===== src/rtl/counter_pkg.sv =====
// Shared constants for the counter's mode-select path: mode encodings used by
// modeselect and mode_ctrl, the mode_ctrl FSM state type, and small mode helpers.
package counter_pkg;

  localparam logic [1:0] MODE_FREE  = 2'b00;
  localparam logic [1:0] MODE_CARRY = 2'b01;
  localparam logic [1:0] MODE_MAX   = 2'b10;

  typedef enum logic [1:0] {
    S_FREE  = 2'b00,
    S_CARRY = 2'b01,
    S_MAX   = 2'b10,
    S_ACK   = 2'b11
  } state_t;

  // Button press cycles FREE -> CARRY -> MAX -> FREE.
  function automatic logic [1:0] next_mode(input logic [1:0] m);
    case (m)
      MODE_FREE:  next_mode = MODE_CARRY;
      MODE_CARRY: next_mode = MODE_MAX;
      default:    next_mode = MODE_FREE;
    endcase
  endfunction

  function automatic state_t mode_state(input logic [1:0] m);
    case (m)
      MODE_CARRY: mode_state = S_CARRY;
      MODE_MAX:   mode_state = S_MAX;
      default:    mode_state = S_FREE;
    endcase
  endfunction

endpackage


===== src/rtl/btn_cond.sv =====
// Raw push-button conditioner: 2-flop synchroniser, optional debounce
// (BTN_DEBOUNCE_EN), and a rising-edge detector producing a 1-cycle event.
module btn_cond #(
  parameter int DEB_W = 4
) (
  input  logic clk,
  input  logic reset,
  input  logic btn_i,
  output logic event_o
);

  if (DEB_W < 1) begin : g_bad_deb_w
    $error("btn_cond: DEB_W must be at least 1");
  end

  logic sync1_q;
  logic sync2_q;
  logic prev_q;
  logic level;

  always_ff @(posedge clk) begin
    if (reset) begin
      sync1_q <= 1'b0;
      sync2_q <= 1'b0;
    end else begin
      sync1_q <= btn_i;
      sync2_q <= sync1_q;
    end
  end

`ifdef BTN_DEBOUNCE_EN
  localparam logic [DEB_W-1:0] DEB_LAST = '1;

  logic [DEB_W-1:0] cnt_q;
  logic [DEB_W-1:0] cnt_d;
  logic             lvl_q;
  logic             lvl_d;

  // Level follows the synchronised input only after 2**DEB_W disagreeing
  // cycles in a row; any agreeing cycle restarts the count.
  always_comb begin
    cnt_d = '0;
    lvl_d = lvl_q;
    if (sync2_q != lvl_q) begin
      if (cnt_q == DEB_LAST) begin
        lvl_d = sync2_q;
      end else begin
        cnt_d = cnt_q + 1'b1;
      end
    end
  end

  always_ff @(posedge clk) begin
    if (reset) begin
      cnt_q <= '0;
      lvl_q <= 1'b0;
    end else begin
      cnt_q <= cnt_d;
      lvl_q <= lvl_d;
    end
  end

  assign level = lvl_q;
`else
  assign level = sync2_q;
`endif

  always_ff @(posedge clk) begin
    if (reset) begin
      prev_q <= 1'b0;
    end else begin
      prev_q <= level;
    end
  end

  assign event_o = level & ~prev_q;

endmodule


===== src/rtl/mode_ctrl.sv =====
// Mode-select sequencer: steps FREE->CARRY->MAX on button presses, waits for
// modeselect feedback, and issues refresh_limits pulses. Optional BTN_DEBOUNCE_EN.
module mode_ctrl
  import counter_pkg::*;
#(
  parameter int DEB_W  = 4,
  parameter int ACK_TO = 8
) (
  input  logic       clk,
  input  logic       reset,
  input  logic       btn_mode,
  input  logic       btn_refresh,
  input  logic       carry_en,
  input  logic       max_en,
  output logic       carry_set,
  output logic       max_set,
  output logic       refresh_limits,
  output logic [1:0] mode,
  output logic       busy,
  output logic       mode_err,
  output state_t     dbg_state
);

  localparam int               TMR_W   = $clog2(ACK_TO + 1);
  localparam logic [TMR_W-1:0] TMR_END = TMR_W'(ACK_TO);

  logic mode_ev;
  logic ref_ev;

  btn_cond #(.DEB_W(DEB_W)) u_btn_mode (
    .clk     (clk),
    .reset   (reset),
    .btn_i   (btn_mode),
    .event_o (mode_ev)
  );

  btn_cond #(.DEB_W(DEB_W)) u_btn_refresh (
    .clk     (clk),
    .reset   (reset),
    .btn_i   (btn_refresh),
    .event_o (ref_ev)
  );

  state_t           state_q, state_d;
  logic [1:0]       tgt_q, tgt_d;
  logic [1:0]       mode_q, mode_d;
  logic             carry_set_q, carry_set_d;
  logic             max_set_q, max_set_d;
  logic             busy_q, busy_d;
  logic             err_q, err_d;
  logic             pending_q, pending_d;
  logic [TMR_W-1:0] timer_q, timer_d;

  logic ack;
  logic fire;

  // Handshake: carry_set/max_set are levels held for the target mode; the change
  // is acknowledged once {max_en,carry_en} equals the target encoding.
  assign ack  = ({max_en, carry_en} == tgt_q);
  assign fire = pending_q && (state_q != S_ACK);

  always_comb begin
    state_d     = state_q;
    tgt_d       = tgt_q;
    mode_d      = mode_q;
    carry_set_d = carry_set_q;
    max_set_d   = max_set_q;
    busy_d      = busy_q;
    err_d       = err_q;
    timer_d     = timer_q;
    pending_d   = ref_ev | (pending_q & ~fire);

    case (state_q)
      S_FREE, S_CARRY, S_MAX: begin
        if (mode_ev) begin
          tgt_d       = next_mode(mode_q);
          carry_set_d = (tgt_d == MODE_CARRY);
          max_set_d   = (tgt_d == MODE_MAX);
          busy_d      = 1'b1;
          timer_d     = '0;
          state_d     = S_ACK;
        end
      end
      S_ACK: begin
        if (ack) begin
          state_d = mode_state(tgt_q);
          mode_d  = tgt_q;
          busy_d  = 1'b0;
        end else if (timer_q == TMR_END) begin
          // No feedback in time: flag it and commit the target anyway.
          err_d   = 1'b1;
          state_d = mode_state(tgt_q);
          mode_d  = tgt_q;
          busy_d  = 1'b0;
        end else begin
          timer_d = timer_q + 1'b1;
        end
      end
      default: begin
        state_d = S_FREE;
      end
    endcase
  end

  always_ff @(posedge clk) begin
    if (reset) begin
      state_q     <= S_FREE;
      tgt_q       <= MODE_FREE;
      mode_q      <= MODE_FREE;
      carry_set_q <= 1'b0;
      max_set_q   <= 1'b0;
      busy_q      <= 1'b0;
      err_q       <= 1'b0;
      pending_q   <= 1'b0;
      timer_q     <= '0;
    end else begin
      state_q     <= state_d;
      tgt_q       <= tgt_d;
      mode_q      <= mode_d;
      carry_set_q <= carry_set_d;
      max_set_q   <= max_set_d;
      busy_q      <= busy_d;
      err_q       <= err_d;
      pending_q   <= pending_d;
      timer_q     <= timer_d;
    end
  end

  assign carry_set      = carry_set_q;
  assign max_set        = max_set_q;
  assign refresh_limits = fire;
  assign mode           = mode_q;
  assign busy           = busy_q;
  assign mode_err       = err_q;
  assign dbg_state      = state_q;

endmodule


===== config.mk =====
export PLATFORM = ihp-sg13g2
export DESIGN_NAME = mode_ctrl
export DESIGN_NICKNAME = d
export VERILOG_FILES = /design/src/rtl/counter_pkg.sv /design/src/rtl/btn_cond.sv /design/src/rtl/mode_ctrl.sv
export SDC_FILE = /design/constraint.sdc
export NUM_CORES = 1
export LEC_CHECK = 0
export BUFFER_PORTS_ARGS = -buffer_cell sg13g2_buf_2
export CAP_MARGIN = 20
export CORE_MARGIN = 25
export CORE_UTILIZATION = 39
export DETAILED_ROUTE_END_ITERATION = 10
export GPL_TIMING_DRIVEN = 0
export PLACE_DENSITY = 0.69
export SLEW_MARGIN = 20
export SYNTH_ARGS = -nofsm -noshare
export SYNTH_HDL_FRONTEND = slang
export SYNTH_SLANG_ARGS = --single-unit

===== constraint.sdc =====
create_clock -name clk -period 0.9 [get_ports clk]
set_input_delay 0.045 -clock clk [delete_from_list [all_inputs] [get_ports clk]]
set_output_delay 0.045 -clock clk [all_outputs]
set_load 0.02 [all_outputs]

==> report_table.html, run 1 <==
<table>
<tr><th>Metric</th><th>Value</th></tr>
<tr><th colspan="2">Cells and area</th></tr>
<tr><td>Most frequent cells in the layout</td><td>20 x sg13g2_buf_1, 19 x sg13g2_tiehi, 19 x sg13g2_buf_2</td></tr>
<tr><td>Largest register FFs</td><td>4</td></tr>
<tr><td>Largest register by flop count</td><td>timer_q</td></tr>
<tr><td>Commonest non-fill, non-tap cell in the layout</td><td>sg13g2_buf_1</td></tr>
<tr><td>Count of inserted antenna diode cells</td><td>0</td></tr>
<tr><td>Synthesis-to-layout area growth</td><td>31.40%</td></tr>
<tr><td>Layout filler cell count</td><td>224</td></tr>
<tr><td>Final layout net count</td><td>154</td></tr>
<tr><td>Share of layout cells above drive strength 1</td><td>21.48%</td></tr>
<tr><th colspan="2">Routing</th></tr>
<tr><td>Remaining DRCs</td><td>0</td></tr>
<tr><td>Routed length on Metal3</td><td>1139 um</td></tr>
<tr><td>Final wirelength</td><td>3006 um</td></tr>
<tr><td>Length of routed wiring on Metal2</td><td>1831 um</td></tr>
<tr><td>DR WL Metal4</td><td>35 um</td></tr>
<tr><td>Detailed-routing iteration count for the pre-antenna-repair pass</td><td>4</td></tr>
<tr><td>Vias per cell</td><td>4.852</td></tr>
<tr><td>Post-route antenna net violation count</td><td>0</td></tr>
<tr><td>Violation count after the first detailed-routing iteration</td><td>54</td></tr>
<tr><td>Via Count</td><td>723</td></tr>
<tr><td>Average wire per standard cell</td><td>20.17 um</td></tr>
<tr><th colspan="2">Placed design</th></tr>
<tr><td>Total half-perimeter wirelength after legalization and detailed placement</td><td>2127 um</td></tr>
<tr><td>Routability cong.</td><td>0.4592</td></tr>
<tr><td>Post-placement setup slack</td><td>-64.21 ps</td></tr>
<tr><td>Count of buffers from port buffering</td><td>14</td></tr>
<tr><th colspan="2">GRT</th></tr>
<tr><td>Global-route wire length before repair</td><td>4644 um</td></tr>
<tr><td>Maximum number of pins on one net before global-route repair</td><td>9</td></tr>
<tr><td>Number of antenna violations at the first check in global routing</td><td>0</td></tr>
<tr><td>Number of global-route vias before repair</td><td>735</td></tr>
<tr><td>Overall routing resource usage</td><td>3.429%</td></tr>
<tr><td>Aggregate global routing overflow</td><td>0</td></tr>
<tr><th colspan="2">STA</th></tr>
<tr><td>Maximum clock rate</td><td>1136 MHz</td></tr>
<tr><td>Final worst-path cycle share</td><td>97.84%</td></tr>
<tr><td>Final worst-path setup slack</td><td>19.44 ps</td></tr>
<tr><td>Final worst path period need</td><td>880.6 ps</td></tr>
<tr><td>Setup repair after global routing missed its margin</td><td>yes</td></tr>
<tr><td>Worst clock skew</td><td>16.52 ps</td></tr>
<tr><td>Max-slew violation total from the final report</td><td>0</td></tr>
<tr><td>Final hold violations</td><td>0</td></tr>
<tr><td>Rel. slew slack</td><td>94.02%</td></tr>
<tr><td>Max-fanout violation count</td><td>0</td></tr>
<tr><td>Slew at the pin closest to its max-slew limit</td><td>149.9 ps</td></tr>
<tr><td>Number of failing setup endpoints in the final timing report</td><td>0</td></tr>
<tr><td>Setup total negative slack</td><td>0 ps</td></tr>
<tr><th colspan="2">Setup path</th></tr>
<tr><td>Worst Path Class, Setup</td><td>reg2reg</td></tr>
<tr><td>CP Cell Sequence</td><td>inv_4 &gt; or4_1 &gt; a21oi_2 &gt; mux2_1</td></tr>
<tr><td>Arr. time, crit path</td><td>980 ps</td></tr>
<tr><td>Required time worst endpoint</td><td>1000 ps</td></tr>
<tr><td>Maximum net fanout on the critical path</td><td>5</td></tr>
<tr><td>Crit end category</td><td>register</td></tr>
<tr><td>Largest stage delay on the critical path</td><td>220 ps</td></tr>
<tr><td>Crit path max-delay cell type</td><td>sg13g2_or4_1</td></tr>
<tr><td>Critical path launch point type</td><td>register</td></tr>
<tr><th colspan="2">Synthesis</th></tr>
<tr><td>Leading register cell type out of synthesis</td><td>sg13g2_dfrbpq_1</td></tr>
<tr><td>Distinct cell type count of the synthesized netlist</td><td>25</td></tr>
<tr><td>Synth top area share</td><td>57.32%</td></tr>
<tr><td>Flip-flop and latch count after synthesis</td><td>19</td></tr>
<tr><td>Mean cell area of the mapped netlist</td><td>18.25 um^2</td></tr>
<tr><td>Yosys warns</td><td>1</td></tr>
<tr><td>Post-synth top area cell</td><td>sg13g2_dfrbpq_1</td></tr>
<tr><td>Post-Synthesis Cell Area</td><td>1624 um^2</td></tr>
<tr><td>Fraction of the yosys area taken by sequential cells</td><td>57.32%</td></tr>
<tr><td>Main area contributors after synthesis</td><td>sg13g2_dfrbpq_1 57%, sg13g2_nor2b_1 7.3%, sg13g2_a21oi_1 3.9%, sg13g2_nand2b_1 2.8%, sg13g2_nand3b_1 2.3%</td></tr>
<tr><td>Synthesized netlist cell count</td><td>89</td></tr>
<tr><th colspan="2">Clock network</th></tr>
<tr><td>Cell at the root of the clock tree</td><td>sg13g2_buf_2</td></tr>
<tr><td>Number of sinks handled by clock tree synthesis</td><td>19</td></tr>
<tr><td>Maximum count of clock buffers along a single path</td><td>2</td></tr>
<tr><td>Total CTS buffers</td><td>5</td></tr>
<tr><td>Number of H-tree levels</td><td>2</td></tr>
<tr><td>CTS tree</td><td>built</td></tr>
<tr><td>Clock-pin slew of the registers on the worst-case setup and hold paths</td><td>70 ps</td></tr>
<tr><td>Clock insertion delay at the later pin of the skew report</td><td>200 ps</td></tr>
<tr><th colspan="2">Floorplan</th></tr>
<tr><td>Standard-cell row count</td><td>16</td></tr>
<tr><td>I/O pin total</td><td>15</td></tr>
<tr><td>Floorplan die height</td><td>114.5 um</td></tr>
<tr><td>Total die area</td><td>13120 um^2</td></tr>
<tr><td>Inserted tap cell count</td><td>0</td></tr>
<tr><td>Core Region</td><td>3861 um^2</td></tr>
<tr><td>Horiz. Die Dim</td><td>114.5 um</td></tr>
<tr><td>Initial core utilization</td><td>42.06%</td></tr>
<tr><th colspan="2">Run</th></tr>
<tr><td>Max capacitance violation total</td><td>0</td></tr>
<tr><th colspan="2">Run status</th></tr>
<tr><td>Run status</td><td>complete, no violations</td></tr>
<tr><th colspan="2">Power and ir drop</th></tr>
<tr><td>Power Dens Cells</td><td>747.2 nW/um^2</td></tr>
<tr><td>Worst VDD drop</td><td>6280 uV</td></tr>
<tr><td>Reported leakage power</td><td>0.1162 uW</td></tr>
<tr><th colspan="2">Worst hold path</th></tr>
<tr><td>Path category of the worst min-delay check</td><td>in2reg</td></tr>
</table>
==> power breakdown <==
part           switching, uW  internal, uW
logic                   47.8          39.9
clock network            202           139
registers               6.95          1160
total                    257          1340
==> timing repair <==
action / in CTS / in global routing
setup endpoints to repair: 8 / 9
hold endpoints to repair: 2 / 0
setup buffers: 5 / 10
hold buffers: 2 / 0
gates resized for setup: 5 / 1
pin swaps: 4 / 6
==> layout make-up <==
cell class                 instances  area (um^2)  share of cell area [%]
clock inverter                     1        5.443                  0.2551
inverter                           5        32.66                   1.531
multi-input combinational         62        638.7                   29.93
clock buffer                       7        59.88                   2.806
timing repair buffer              34        304.8                   14.29
tie                               19        137.9                   6.463
buffer                             2        14.52                  0.6803
sequential                        19        939.9                   44.05
==> final timing paths <==
| check | slack, ps | endpoint | startpoint | depth (start not counted) |
|---|---|---|---|---|
| min | 80 | timer_q[1] | reset | 4 |
| min reg2reg | 250 | u_btn_mode.level | u_btn_mode.sync1_q | 1 |
| max | 20 | mode[1] | timer_q[3] | 4 |
| max reg2reg | 20 | mode[1] | timer_q[3] | 4 |
==> worst max-delay path: cells and delay by family, from the launching register on <==
kind	cells	cell delay (ps)
flip-flops	1	210
AO/OA/AOI/OAI	1	140
multiplexers	1	190
buffers and inverters	1	30
AND/OR/NAND/NOR	1	220
==> metal layers <==
metal	share of wire [%]	vias to the layer above	GRT usage [%]
Metal3	38	10	4.970
Metal2	61	300	9.269
Metal1	-	413	-
Metal4	1.2	0	0
Metal5	0	-	0
==> metrics by stage <==
stage / power (uW) / hold slack, ps / instances / utilization, % / instance area (um^2)
3_3_place_gp: 1257 / 198.8 / 121 / 48.78 / 1883
6_report: 1594 / 75.78 / 149 / 55.26 / 2134
5_1_grt: 1651 / 76.38 / 149 / 55.26 / 2134
2_1_floorplan: 1232 / 135.1 / 107 / - / 1756
3_5_place_dp: 1262 / 201.3 / 124 / 49.34 / 1905
4_1_cts: 1597 / 68.92 / 139 / 53.05 / 2048
==> Yosys cell counts (3+ instances only) <==
library cell	n
sg13g2_dfrbpq_1	19
sg13g2_nor2b_1	13
sg13g2_a21oi_1	7
sg13g2_nand2b_1	5
sg13g2_nor2_1	5
sg13g2_inv_1	4
sg13g2_nand2_1	4
sg13g2_a22oi_1	3
sg13g2_and2_1	3
sg13g2_nand3b_1	3
==> cell families after synthesis <==
kind of cell / synth area share [%]
and+or+nand+nor: 23.91
muxes: 2.235
xor gates and xnor gates: 1.788
DFF: 57.32
AOI/OAI and AO/OA: 11.39
buffers and inverters: 2.905
other: 0.4470
Note: power is estimated with default switching activity, not from simulation.
==> run 2, diff against run 1 <==
CTS_BUF_LIST = sg13g2_buf_4 sg13g2_buf_8   (was default)
==> run 2 against run 1 <==
Net effect: routed wire length decreased by 2.6%; critical path type unchanged; critical path depth did not move; total power up 4.8%; worst setup slack got worse by 7.9 ps; via count is 0.55% higher; count of clock-buffer cells in the layout decreased by 2; clock skew is 9.0 ps lower; die area is the same; first-iteration DRC count down 19%; core utilization is 0.14 points higher.
==> report_table.html, run 2 (synthesis results as in run 1) <==
<table>
<tr><th>Metric</th><th>Value</th></tr>
<tr><th colspan="2">Setup path</th></tr>
<tr><td>CP Cell Sequence</td><td>inv_4 &gt; or4_1 &gt; a21oi_2 &gt; mux2_1</td></tr>
<tr><td>Crit path max-delay cell type</td><td>sg13g2_or4_1</td></tr>
<tr><td>Buffers &amp; Inverters on Critical Path</td><td>1</td></tr>
<tr><td>Worst setup path start</td><td>timer_q[3]</td></tr>
<tr><td>Crit end category</td><td>register</td></tr>
<tr><td>Maximum net fanout on the critical path</td><td>5</td></tr>
<tr><td>Cell family contributing the most delay on the critical path</td><td>simple AND/OR/NAND/NOR gates</td></tr>
<tr><td>Source of the worst register-to-register timing path</td><td>timer_q[3]</td></tr>
<tr><td>Worst Path Class, Setup</td><td>reg2reg</td></tr>
<tr><td>Largest stage delay on the critical path</td><td>220 ps</td></tr>
<tr><td>Required time worst endpoint</td><td>970 ps</td></tr>
<tr><td>Critical path launch point type</td><td>register</td></tr>
<tr><td>Arr. time, crit path</td><td>960 ps</td></tr>
<tr><th colspan="2">Routing</th></tr>
<tr><td>Via Count</td><td>727</td></tr>
<tr><td>Remaining DRCs</td><td>0</td></tr>
<tr><td>Detailed-routing iteration count for the pre-antenna-repair pass</td><td>4</td></tr>
<tr><td>Average wire per standard cell</td><td>19.65 um</td></tr>
<tr><td>Violation count after the first detailed-routing iteration</td><td>44</td></tr>
<tr><td>Length of routed wiring on Metal2</td><td>1741 um</td></tr>
<tr><td>DR WL Metal4</td><td>51 um</td></tr>
<tr><td>Vias per cell</td><td>4.879</td></tr>
<tr><td>Post-route antenna net violation count</td><td>0</td></tr>
<tr><td>Final wirelength</td><td>2928 um</td></tr>
<tr><td>Routed length on Metal3</td><td>1134 um</td></tr>
<tr><th colspan="2">Power and ir drop</th></tr>
<tr><td>Power dissipated by switching net loads</td><td>253.5 uW</td></tr>
<tr><td>Proportion of power drawn by the clock network</td><td>24.8%</td></tr>
<tr><td>Reported leakage power</td><td>0.1168 uW</td></tr>
<tr><td>Power Dens Cells</td><td>780.8 nW/um^2</td></tr>
<tr><td>Overall power after layout</td><td>1670 uW</td></tr>
<tr><td>Worst VDD drop</td><td>5971 uV</td></tr>
<tr><td>Power share of the sequential group</td><td>70.1%</td></tr>
<tr><td>Gate power share</td><td>5.1%</td></tr>
<tr><td>Internal portion of total power</td><td>1417 uW</td></tr>
<tr><td>Switching power share of the total</td><td>15.18%</td></tr>
<tr><th colspan="2">Clock network</th></tr>
<tr><td>Total CTS buffers</td><td>5</td></tr>
<tr><td>Maximum count of clock buffers along a single path</td><td>2</td></tr>
<tr><td>Number of sinks handled by clock tree synthesis</td><td>19</td></tr>
<tr><td>Number of H-tree levels</td><td>2</td></tr>
<tr><td>Cell at the root of the clock tree</td><td>sg13g2_buf_4</td></tr>
<tr><td>Clock insertion delay at the later pin of the skew report</td><td>190 ps</td></tr>
<tr><td>CTS tree</td><td>built</td></tr>
<tr><td>Clock-pin slew of the registers on the worst-case setup and hold paths</td><td>40 ps</td></tr>
<tr><th colspan="2">STA</th></tr>
<tr><td>Rel. slew slack</td><td>93.75%</td></tr>
<tr><td>Setup repair after global routing missed its margin</td><td>yes</td></tr>
<tr><td>Max-fanout violation count</td><td>0</td></tr>
<tr><td>Maximum clock rate</td><td>1126 MHz</td></tr>
<tr><td>Final worst-path cycle share</td><td>98.72%</td></tr>
<tr><td>Final worst path period need</td><td>888.4 ps</td></tr>
<tr><td>Number of failing setup endpoints in the final timing report</td><td>0</td></tr>
<tr><td>Worst clock skew</td><td>7.529 ps</td></tr>
<tr><td>Final hold violations</td><td>0</td></tr>
<tr><td>Slew at the pin closest to its max-slew limit</td><td>156.8 ps</td></tr>
<tr><td>Min Hold Slack</td><td>16.03 ps</td></tr>
<tr><td>Max-slew violation total from the final report</td><td>0</td></tr>
<tr><th colspan="2">Cells and area</th></tr>
<tr><td>Largest register FFs</td><td>4</td></tr>
<tr><td>Synthesis-to-layout area growth</td><td>31.73%</td></tr>
<tr><td>Commonest non-fill, non-tap cell in the layout</td><td>sg13g2_buf_1</td></tr>
<tr><td>Share of layout cells above drive strength 1</td><td>20.13%</td></tr>
<tr><td>Final layout net count</td><td>154</td></tr>
<tr><td>Largest register by flop count</td><td>timer_q</td></tr>
<tr><td>Post-route design area</td><td>2139 um^2</td></tr>
<tr><td>Most frequent cells in the layout</td><td>20 x sg13g2_buf_1, 19 x sg13g2_tiehi, 15 x sg13g2_dfrbpq_1</td></tr>
<tr><td>Count of inserted antenna diode cells</td><td>0</td></tr>
<tr><td>Post-layout utilization of the core</td><td>55.40%</td></tr>
<tr><th colspan="2">Placed design</th></tr>
<tr><td>Count of buffers from port buffering</td><td>14</td></tr>
<tr><td>Total half-perimeter wirelength after legalization and detailed placement</td><td>2127 um</td></tr>
<tr><td>Routability cong.</td><td>0.4592</td></tr>
<tr><td>DP Area</td><td>1905 um^2</td></tr>
<tr><th colspan="2">Floorplan</th></tr>
<tr><td>Core Region</td><td>3861 um^2</td></tr>
<tr><td>I/O pin total</td><td>15</td></tr>
<tr><td>Inserted tap cell count</td><td>0</td></tr>
<tr><td>Standard-cell row count</td><td>16</td></tr>
<tr><td>Floorplan die height</td><td>114.5 um</td></tr>
<tr><td>Total die area</td><td>13120 um^2</td></tr>
<tr><td>Initial core utilization</td><td>42.06%</td></tr>
<tr><td>Horiz. Die Dim</td><td>114.5 um</td></tr>
<tr><th colspan="2">GRT</th></tr>
<tr><td>Global-route wire length before repair</td><td>4485 um</td></tr>
<tr><td>Overall routing resource usage</td><td>3.285%</td></tr>
<tr><td>Number of antenna violations at the first check in global routing</td><td>0</td></tr>
<tr><td>Number of global-route vias before repair</td><td>726</td></tr>
<tr><td>Maximum number of pins on one net before global-route repair</td><td>9</td></tr>
<tr><td>Aggregate global routing overflow</td><td>0</td></tr>
<tr><th colspan="2">Run</th></tr>
<tr><td>Max capacitance violation total</td><td>0</td></tr>
<tr><th colspan="2">Worst hold path</th></tr>
<tr><td>Path category of the worst min-delay check</td><td>in2reg</td></tr>
<tr><td>Hold Path Origin</td><td>btn_mode</td></tr>
<tr><th colspan="2">Run status</th></tr>
<tr><td>Run status</td><td>complete, no violations</td></tr>
</table>
run 2: cell type report:
class	count	area, um^2
Buffer	2	14.52
Clock buffer	5	72.58
Clock inverter	3	16.33
Fill cell	221	1722
Inverter	5	32.66
Multi-Input combinational cell	62	638.7
Sequential cell	19	938.0
Tie cell	19	137.9
Timing Repair Buffer	34	288.5
run 2: path summary, 6_finish.rpt:
| kind | cells after the start | endpoint | slack, ps |
|---|---|---|---|
| worst max-delay path | 4 | mode[1] | 10 |
| worst min-delay path | 2 | u_btn_mode.sync1_q | 20 |
| worst max register to register | 4 | mode[1] | 10 |
| worst min register to register | 1 | u_btn_mode.level | 250 |
run 2: per-layer routing:
metal / part of all wire, % / track usage [%] / vias to the layer above
Metal2: 59 / 8.641 / 299
Metal4: 1.7 / 0 / 0
Metal3: 39 / 4.942 / 13
Metal1: - / - / 415
Metal5: 0 / 0 / -
run 2: metrics by stage:
step / TNS [ps] / worst slack, ps / instances
2_1_floorplan: 0 / 4.916 / 107
3_3_place_gp: -127.3 / -66.54 / 121
3_5_place_dp: -236.8 / -64.21 / 124
4_1_cts: -3.939 / -3.939 / 136
5_1_grt: -162.4 / -49.35 / 149
6_report: 0 / 11.55 / 149
run 2: power groups by stage:
stage | Sequential [uW] | Combinational [uW] | Clock [uW]
after global placement | 1190 | 71.1 | 0
after detailed placement | 1190 | 75.1 | 0
after CTS | 1170 | 77.9 | 431
after global routing | 1170 | 95.0 | 470
final | 1170 | 84.9 | 414
after floorplan | 1190 | 42.6 | 0
run 2: what timing repair did:
action                                  in CTS  in global routing
setup buffers                                4                 12
endpoints found under the hold margin        0                  1
endpoints found under the setup margin       8                 10
hold buffers                                 0                  1
pin swaps                                    3                  7
gates resized for setup                      4                  1
==> run 3, diff against run 2 <==
CAP_MARGIN = 40   (was 20)
CTS_CLUSTER_SIZE = 5   (was default)
clock period = 0.8 ns   (was 0.9 ns; I/O delays follow)
==> run 3 against run 2 <==
Net effect: the run now ends with negative setup slack unresolved; global-route usage up 0.11 points; first-iteration DRC count rose by 73%; maximum frequency decreased by 2.3%; total power rose by 13%; largest cell class unchanged; largest power group unchanged.
==> report_table.html, run 3 (synthesis results as in run 1) <==
<table>
<tr><th>Metric</th><th>Value</th></tr>
<tr><th colspan="2">Run status</th></tr>
<tr><td>Run status</td><td>complete, but fails checks</td></tr>
<tr><td>Failing checks</td><td>negative setup slack</td></tr>
<tr><th colspan="2">Setup path</th></tr>
<tr><td>Worst setup path start</td><td>timer_q[0]</td></tr>
<tr><td>Critical path launch point type</td><td>register</td></tr>
<tr><td>Capture point of the worst reg-to-reg path</td><td>mode[0]</td></tr>
<tr><td>Worst Path Class, Setup</td><td>reg2reg</td></tr>
<tr><td>Source of the worst register-to-register timing path</td><td>timer_q[0]</td></tr>
<tr><td>Worst-case reg-to-reg path depth</td><td>3</td></tr>
<tr><td>Required time worst endpoint</td><td>870 ps</td></tr>
<tr><td>Register-to-register setup slack</td><td>-110 ps</td></tr>
<tr><td>Arr. time, crit path</td><td>980 ps</td></tr>
<tr><td>Crit end category</td><td>register</td></tr>
<tr><td>Maximum net fanout on the critical path</td><td>5</td></tr>
<tr><th colspan="2">STA</th></tr>
<tr><td>Slew at the pin closest to its max-slew limit</td><td>162.0 ps</td></tr>
<tr><td>Worst clock skew</td><td>1.938 ps</td></tr>
<tr><td>Maximum clock rate</td><td>1100 MHz</td></tr>
<tr><td>Number of failing setup endpoints in the final timing report</td><td>9</td></tr>
<tr><td>Setup repair after global routing missed its margin</td><td>yes</td></tr>
<tr><td>Max-fanout violation count</td><td>0</td></tr>
<tr><td>Final worst-path setup slack</td><td>-109.3 ps</td></tr>
<tr><td>Final hold violations</td><td>0</td></tr>
<tr><td>Max-slew violation total from the final report</td><td>0</td></tr>
<tr><td>Final worst path period need</td><td>909.3 ps</td></tr>
<tr><td>Final worst-path cycle share</td><td>113.7%</td></tr>
<tr><td>Rel. slew slack</td><td>93.54%</td></tr>
<tr><th colspan="2">Clock network</th></tr>
<tr><td>Clock-pin slew of the registers on the worst-case setup and hold paths</td><td>40 ps</td></tr>
<tr><td>CTS tree</td><td>built</td></tr>
<tr><td>Number of sinks handled by clock tree synthesis</td><td>19</td></tr>
<tr><td>Cell at the root of the clock tree</td><td>sg13g2_buf_4</td></tr>
<tr><td>Number of H-tree levels</td><td>2</td></tr>
<tr><td>Maximum count of clock buffers along a single path</td><td>2</td></tr>
<tr><td>Clock insertion delay at the later pin of the skew report</td><td>190 ps</td></tr>
<tr><td>Total CTS buffers</td><td>5</td></tr>
<tr><th colspan="2">Cells and area</th></tr>
<tr><td>Largest register FFs</td><td>4</td></tr>
<tr><td>Final layout net count</td><td>156</td></tr>
<tr><td>Post-route design area</td><td>2197 um^2</td></tr>
<tr><td>Share of layout cells above drive strength 1</td><td>24.50%</td></tr>
<tr><td>Most frequent cells in the layout</td><td>20 x sg13g2_buf_1, 19 x sg13g2_tiehi, 14 x sg13g2_buf_2</td></tr>
<tr><td>Final standard cell count with taps included and fillers excluded</td><td>151</td></tr>
<tr><td>Commonest non-fill, non-tap cell in the layout</td><td>sg13g2_buf_1</td></tr>
<tr><td>Largest register by flop count</td><td>timer_q</td></tr>
<tr><td>Synthesis-to-layout area growth</td><td>35.31%</td></tr>
<tr><td>Count of inserted antenna diode cells</td><td>0</td></tr>
<tr><td>Layout filler cell count</td><td>227</td></tr>
<tr><th colspan="2">Routing</th></tr>
<tr><td>Length of routed wiring on Metal2</td><td>1871 um</td></tr>
<tr><td>Routed length on Metal3</td><td>1175 um</td></tr>
<tr><td>Remaining DRCs</td><td>0</td></tr>
<tr><td>Average wire per standard cell</td><td>20.63 um</td></tr>
<tr><td>Violation count after the first detailed-routing iteration</td><td>76</td></tr>
<tr><td>Via Count</td><td>754</td></tr>
<tr><td>Detailed-routing iteration count for the pre-antenna-repair pass</td><td>4</td></tr>
<tr><td>DR WL Metal4</td><td>68 um</td></tr>
<tr><td>Post-route antenna net violation count</td><td>0</td></tr>
<tr><td>Final wirelength</td><td>3115 um</td></tr>
<tr><td>Vias per cell</td><td>4.993</td></tr>
<tr><th colspan="2">Placed design</th></tr>
<tr><td>Placed Instances</td><td>124</td></tr>
<tr><td>Routability cong.</td><td>0.4521</td></tr>
<tr><td>DP Area</td><td>1912 um^2</td></tr>
<tr><td>Total half-perimeter wirelength after legalization and detailed placement</td><td>2018 um</td></tr>
<tr><td>Count of buffers from port buffering</td><td>14</td></tr>
<tr><th colspan="2">GRT</th></tr>
<tr><td>Global-route wire length before repair</td><td>4521 um</td></tr>
<tr><td>Maximum number of pins on one net before global-route repair</td><td>9</td></tr>
<tr><td>Aggregate global routing overflow</td><td>0</td></tr>
<tr><td>Number of global-route vias before repair</td><td>737</td></tr>
<tr><td>Overall routing resource usage</td><td>3.397%</td></tr>
<tr><td>Number of antenna violations at the first check in global routing</td><td>0</td></tr>
<tr><th colspan="2">Floorplan</th></tr>
<tr><td>I/O pin total</td><td>15</td></tr>
<tr><td>Inserted tap cell count</td><td>0</td></tr>
<tr><td>Core Region</td><td>3861 um^2</td></tr>
<tr><td>Total die area</td><td>13120 um^2</td></tr>
<tr><td>Floorplan die height</td><td>114.5 um</td></tr>
<tr><td>Horiz. Die Dim</td><td>114.5 um</td></tr>
<tr><td>Initial core utilization</td><td>42.06%</td></tr>
<tr><td>Standard-cell row count</td><td>16</td></tr>
<tr><th colspan="2">Power and ir drop</th></tr>
<tr><td>Internal portion of total power</td><td>1599 uW</td></tr>
<tr><td>Power share of the sequential group</td><td>70.2%</td></tr>
<tr><td>Worst VDD drop</td><td>6170 uV</td></tr>
<tr><td>Switching power share of the total</td><td>14.96%</td></tr>
<tr><td>Proportion of power drawn by the clock network</td><td>24.6%</td></tr>
<tr><td>Power Dens Cells</td><td>855.9 nW/um^2</td></tr>
<tr><td>Power dissipated by switching net loads</td><td>281.3 uW</td></tr>
<tr><td>Reported leakage power</td><td>0.1113 uW</td></tr>
<tr><td>Gate power share</td><td>5.2%</td></tr>
<tr><th colspan="2">Worst hold path</th></tr>
<tr><td>Worst min-delay path endpoint</td><td>timer_q[1]</td></tr>
<tr><td>Number of cells on the worst hold path</td><td>4</td></tr>
<tr><td>Path category of the worst min-delay check</td><td>in2reg</td></tr>
<tr><td>Hold Path Origin</td><td>reset</td></tr>
<tr><th colspan="2">Run</th></tr>
<tr><td>Max capacitance violation total</td><td>0</td></tr>
</table>
-- run 3: repair_timing --
item	CTS	global route
resized for setup	4	5
cloned	0	0
endpoints found under the hold margin	2	0
pin swaps	8	2
setup buffers	11	7
endpoints found under the setup margin	12	11
hold buffers	2	0
-- run 3: worst max-delay path by stage --
stage	to
3_5_place_dp	mode[0]
5_1_grt	mode[1]
4_1_cts	mode[1]
3_3_place_gp	mode[1]
2_1_floorplan	mode[0]
6_report	mode[0]
-- run 3: critical path, cell delays in order (launching register included) --
cell	delay [ps]
sg13g2_dfrbpq_2	190
sg13g2_or4_1	250
sg13g2_a21oi_2	160
sg13g2_mux2_1	190
-- run 3: cell type report --
type | instances | area (um^2) | share of cell area [%]
tie cells | 19 | 137.9 | 6.276
clock inverters | 3 | 16.33 | 0.7432
flip-flops and latches | 19 | 945.3 | 43.02
plain buffers | 2 | 14.52 | 0.6606
repair buffers | 36 | 328.4 | 14.95
clock buffers | 5 | 72.58 | 3.303
multi-input cells | 62 | 649.6 | 29.56
inverters | 5 | 32.66 | 1.486
-- run 3: power groups by stage --
| stage | clock [uW] | sequential [uW] | combinational [uW] |
|---|---|---|---|
| CTS | 479 | 1320 | 94.5 |
| floorplan | 0 | 1340 | 47.9 |
| finish | 462 | 1320 | 97.6 |
| detailed placement | 0 | 1340 | 83.2 |
| global route | 525 | 1320 | 108 |
| global placement | 0 | 1340 | 79.3 |
-- run 3: routing by layer --
layer,GRT usage [%],share of wire (%),vias up
Metal5,0,0,-
Metal4,0,2.2,0
Metal3,5.055,38,18
Metal2,9.010,60,314
Metal1,-,-,422
-- run 3: per-stage QoR --
step | hold slack (ps) | power, uW | setup slack [ps] | util, % | TNS [ps]
floorplan | 130.1 | 1389 | -52.87 | - | -105.7
global placement | 193.8 | 1416 | -136.7 | 48.97 | -550.9
detailed placement | 197.2 | 1420 | -151.7 | 49.53 | -1678
CTS | 72.22 | 1893 | -114.5 | 55.03 | -591.8
global route | 73.58 | 1953 | -149.1 | 56.91 | -1200
finish | 78.25 | 1881 | -109.3 | 56.91 | -658.9
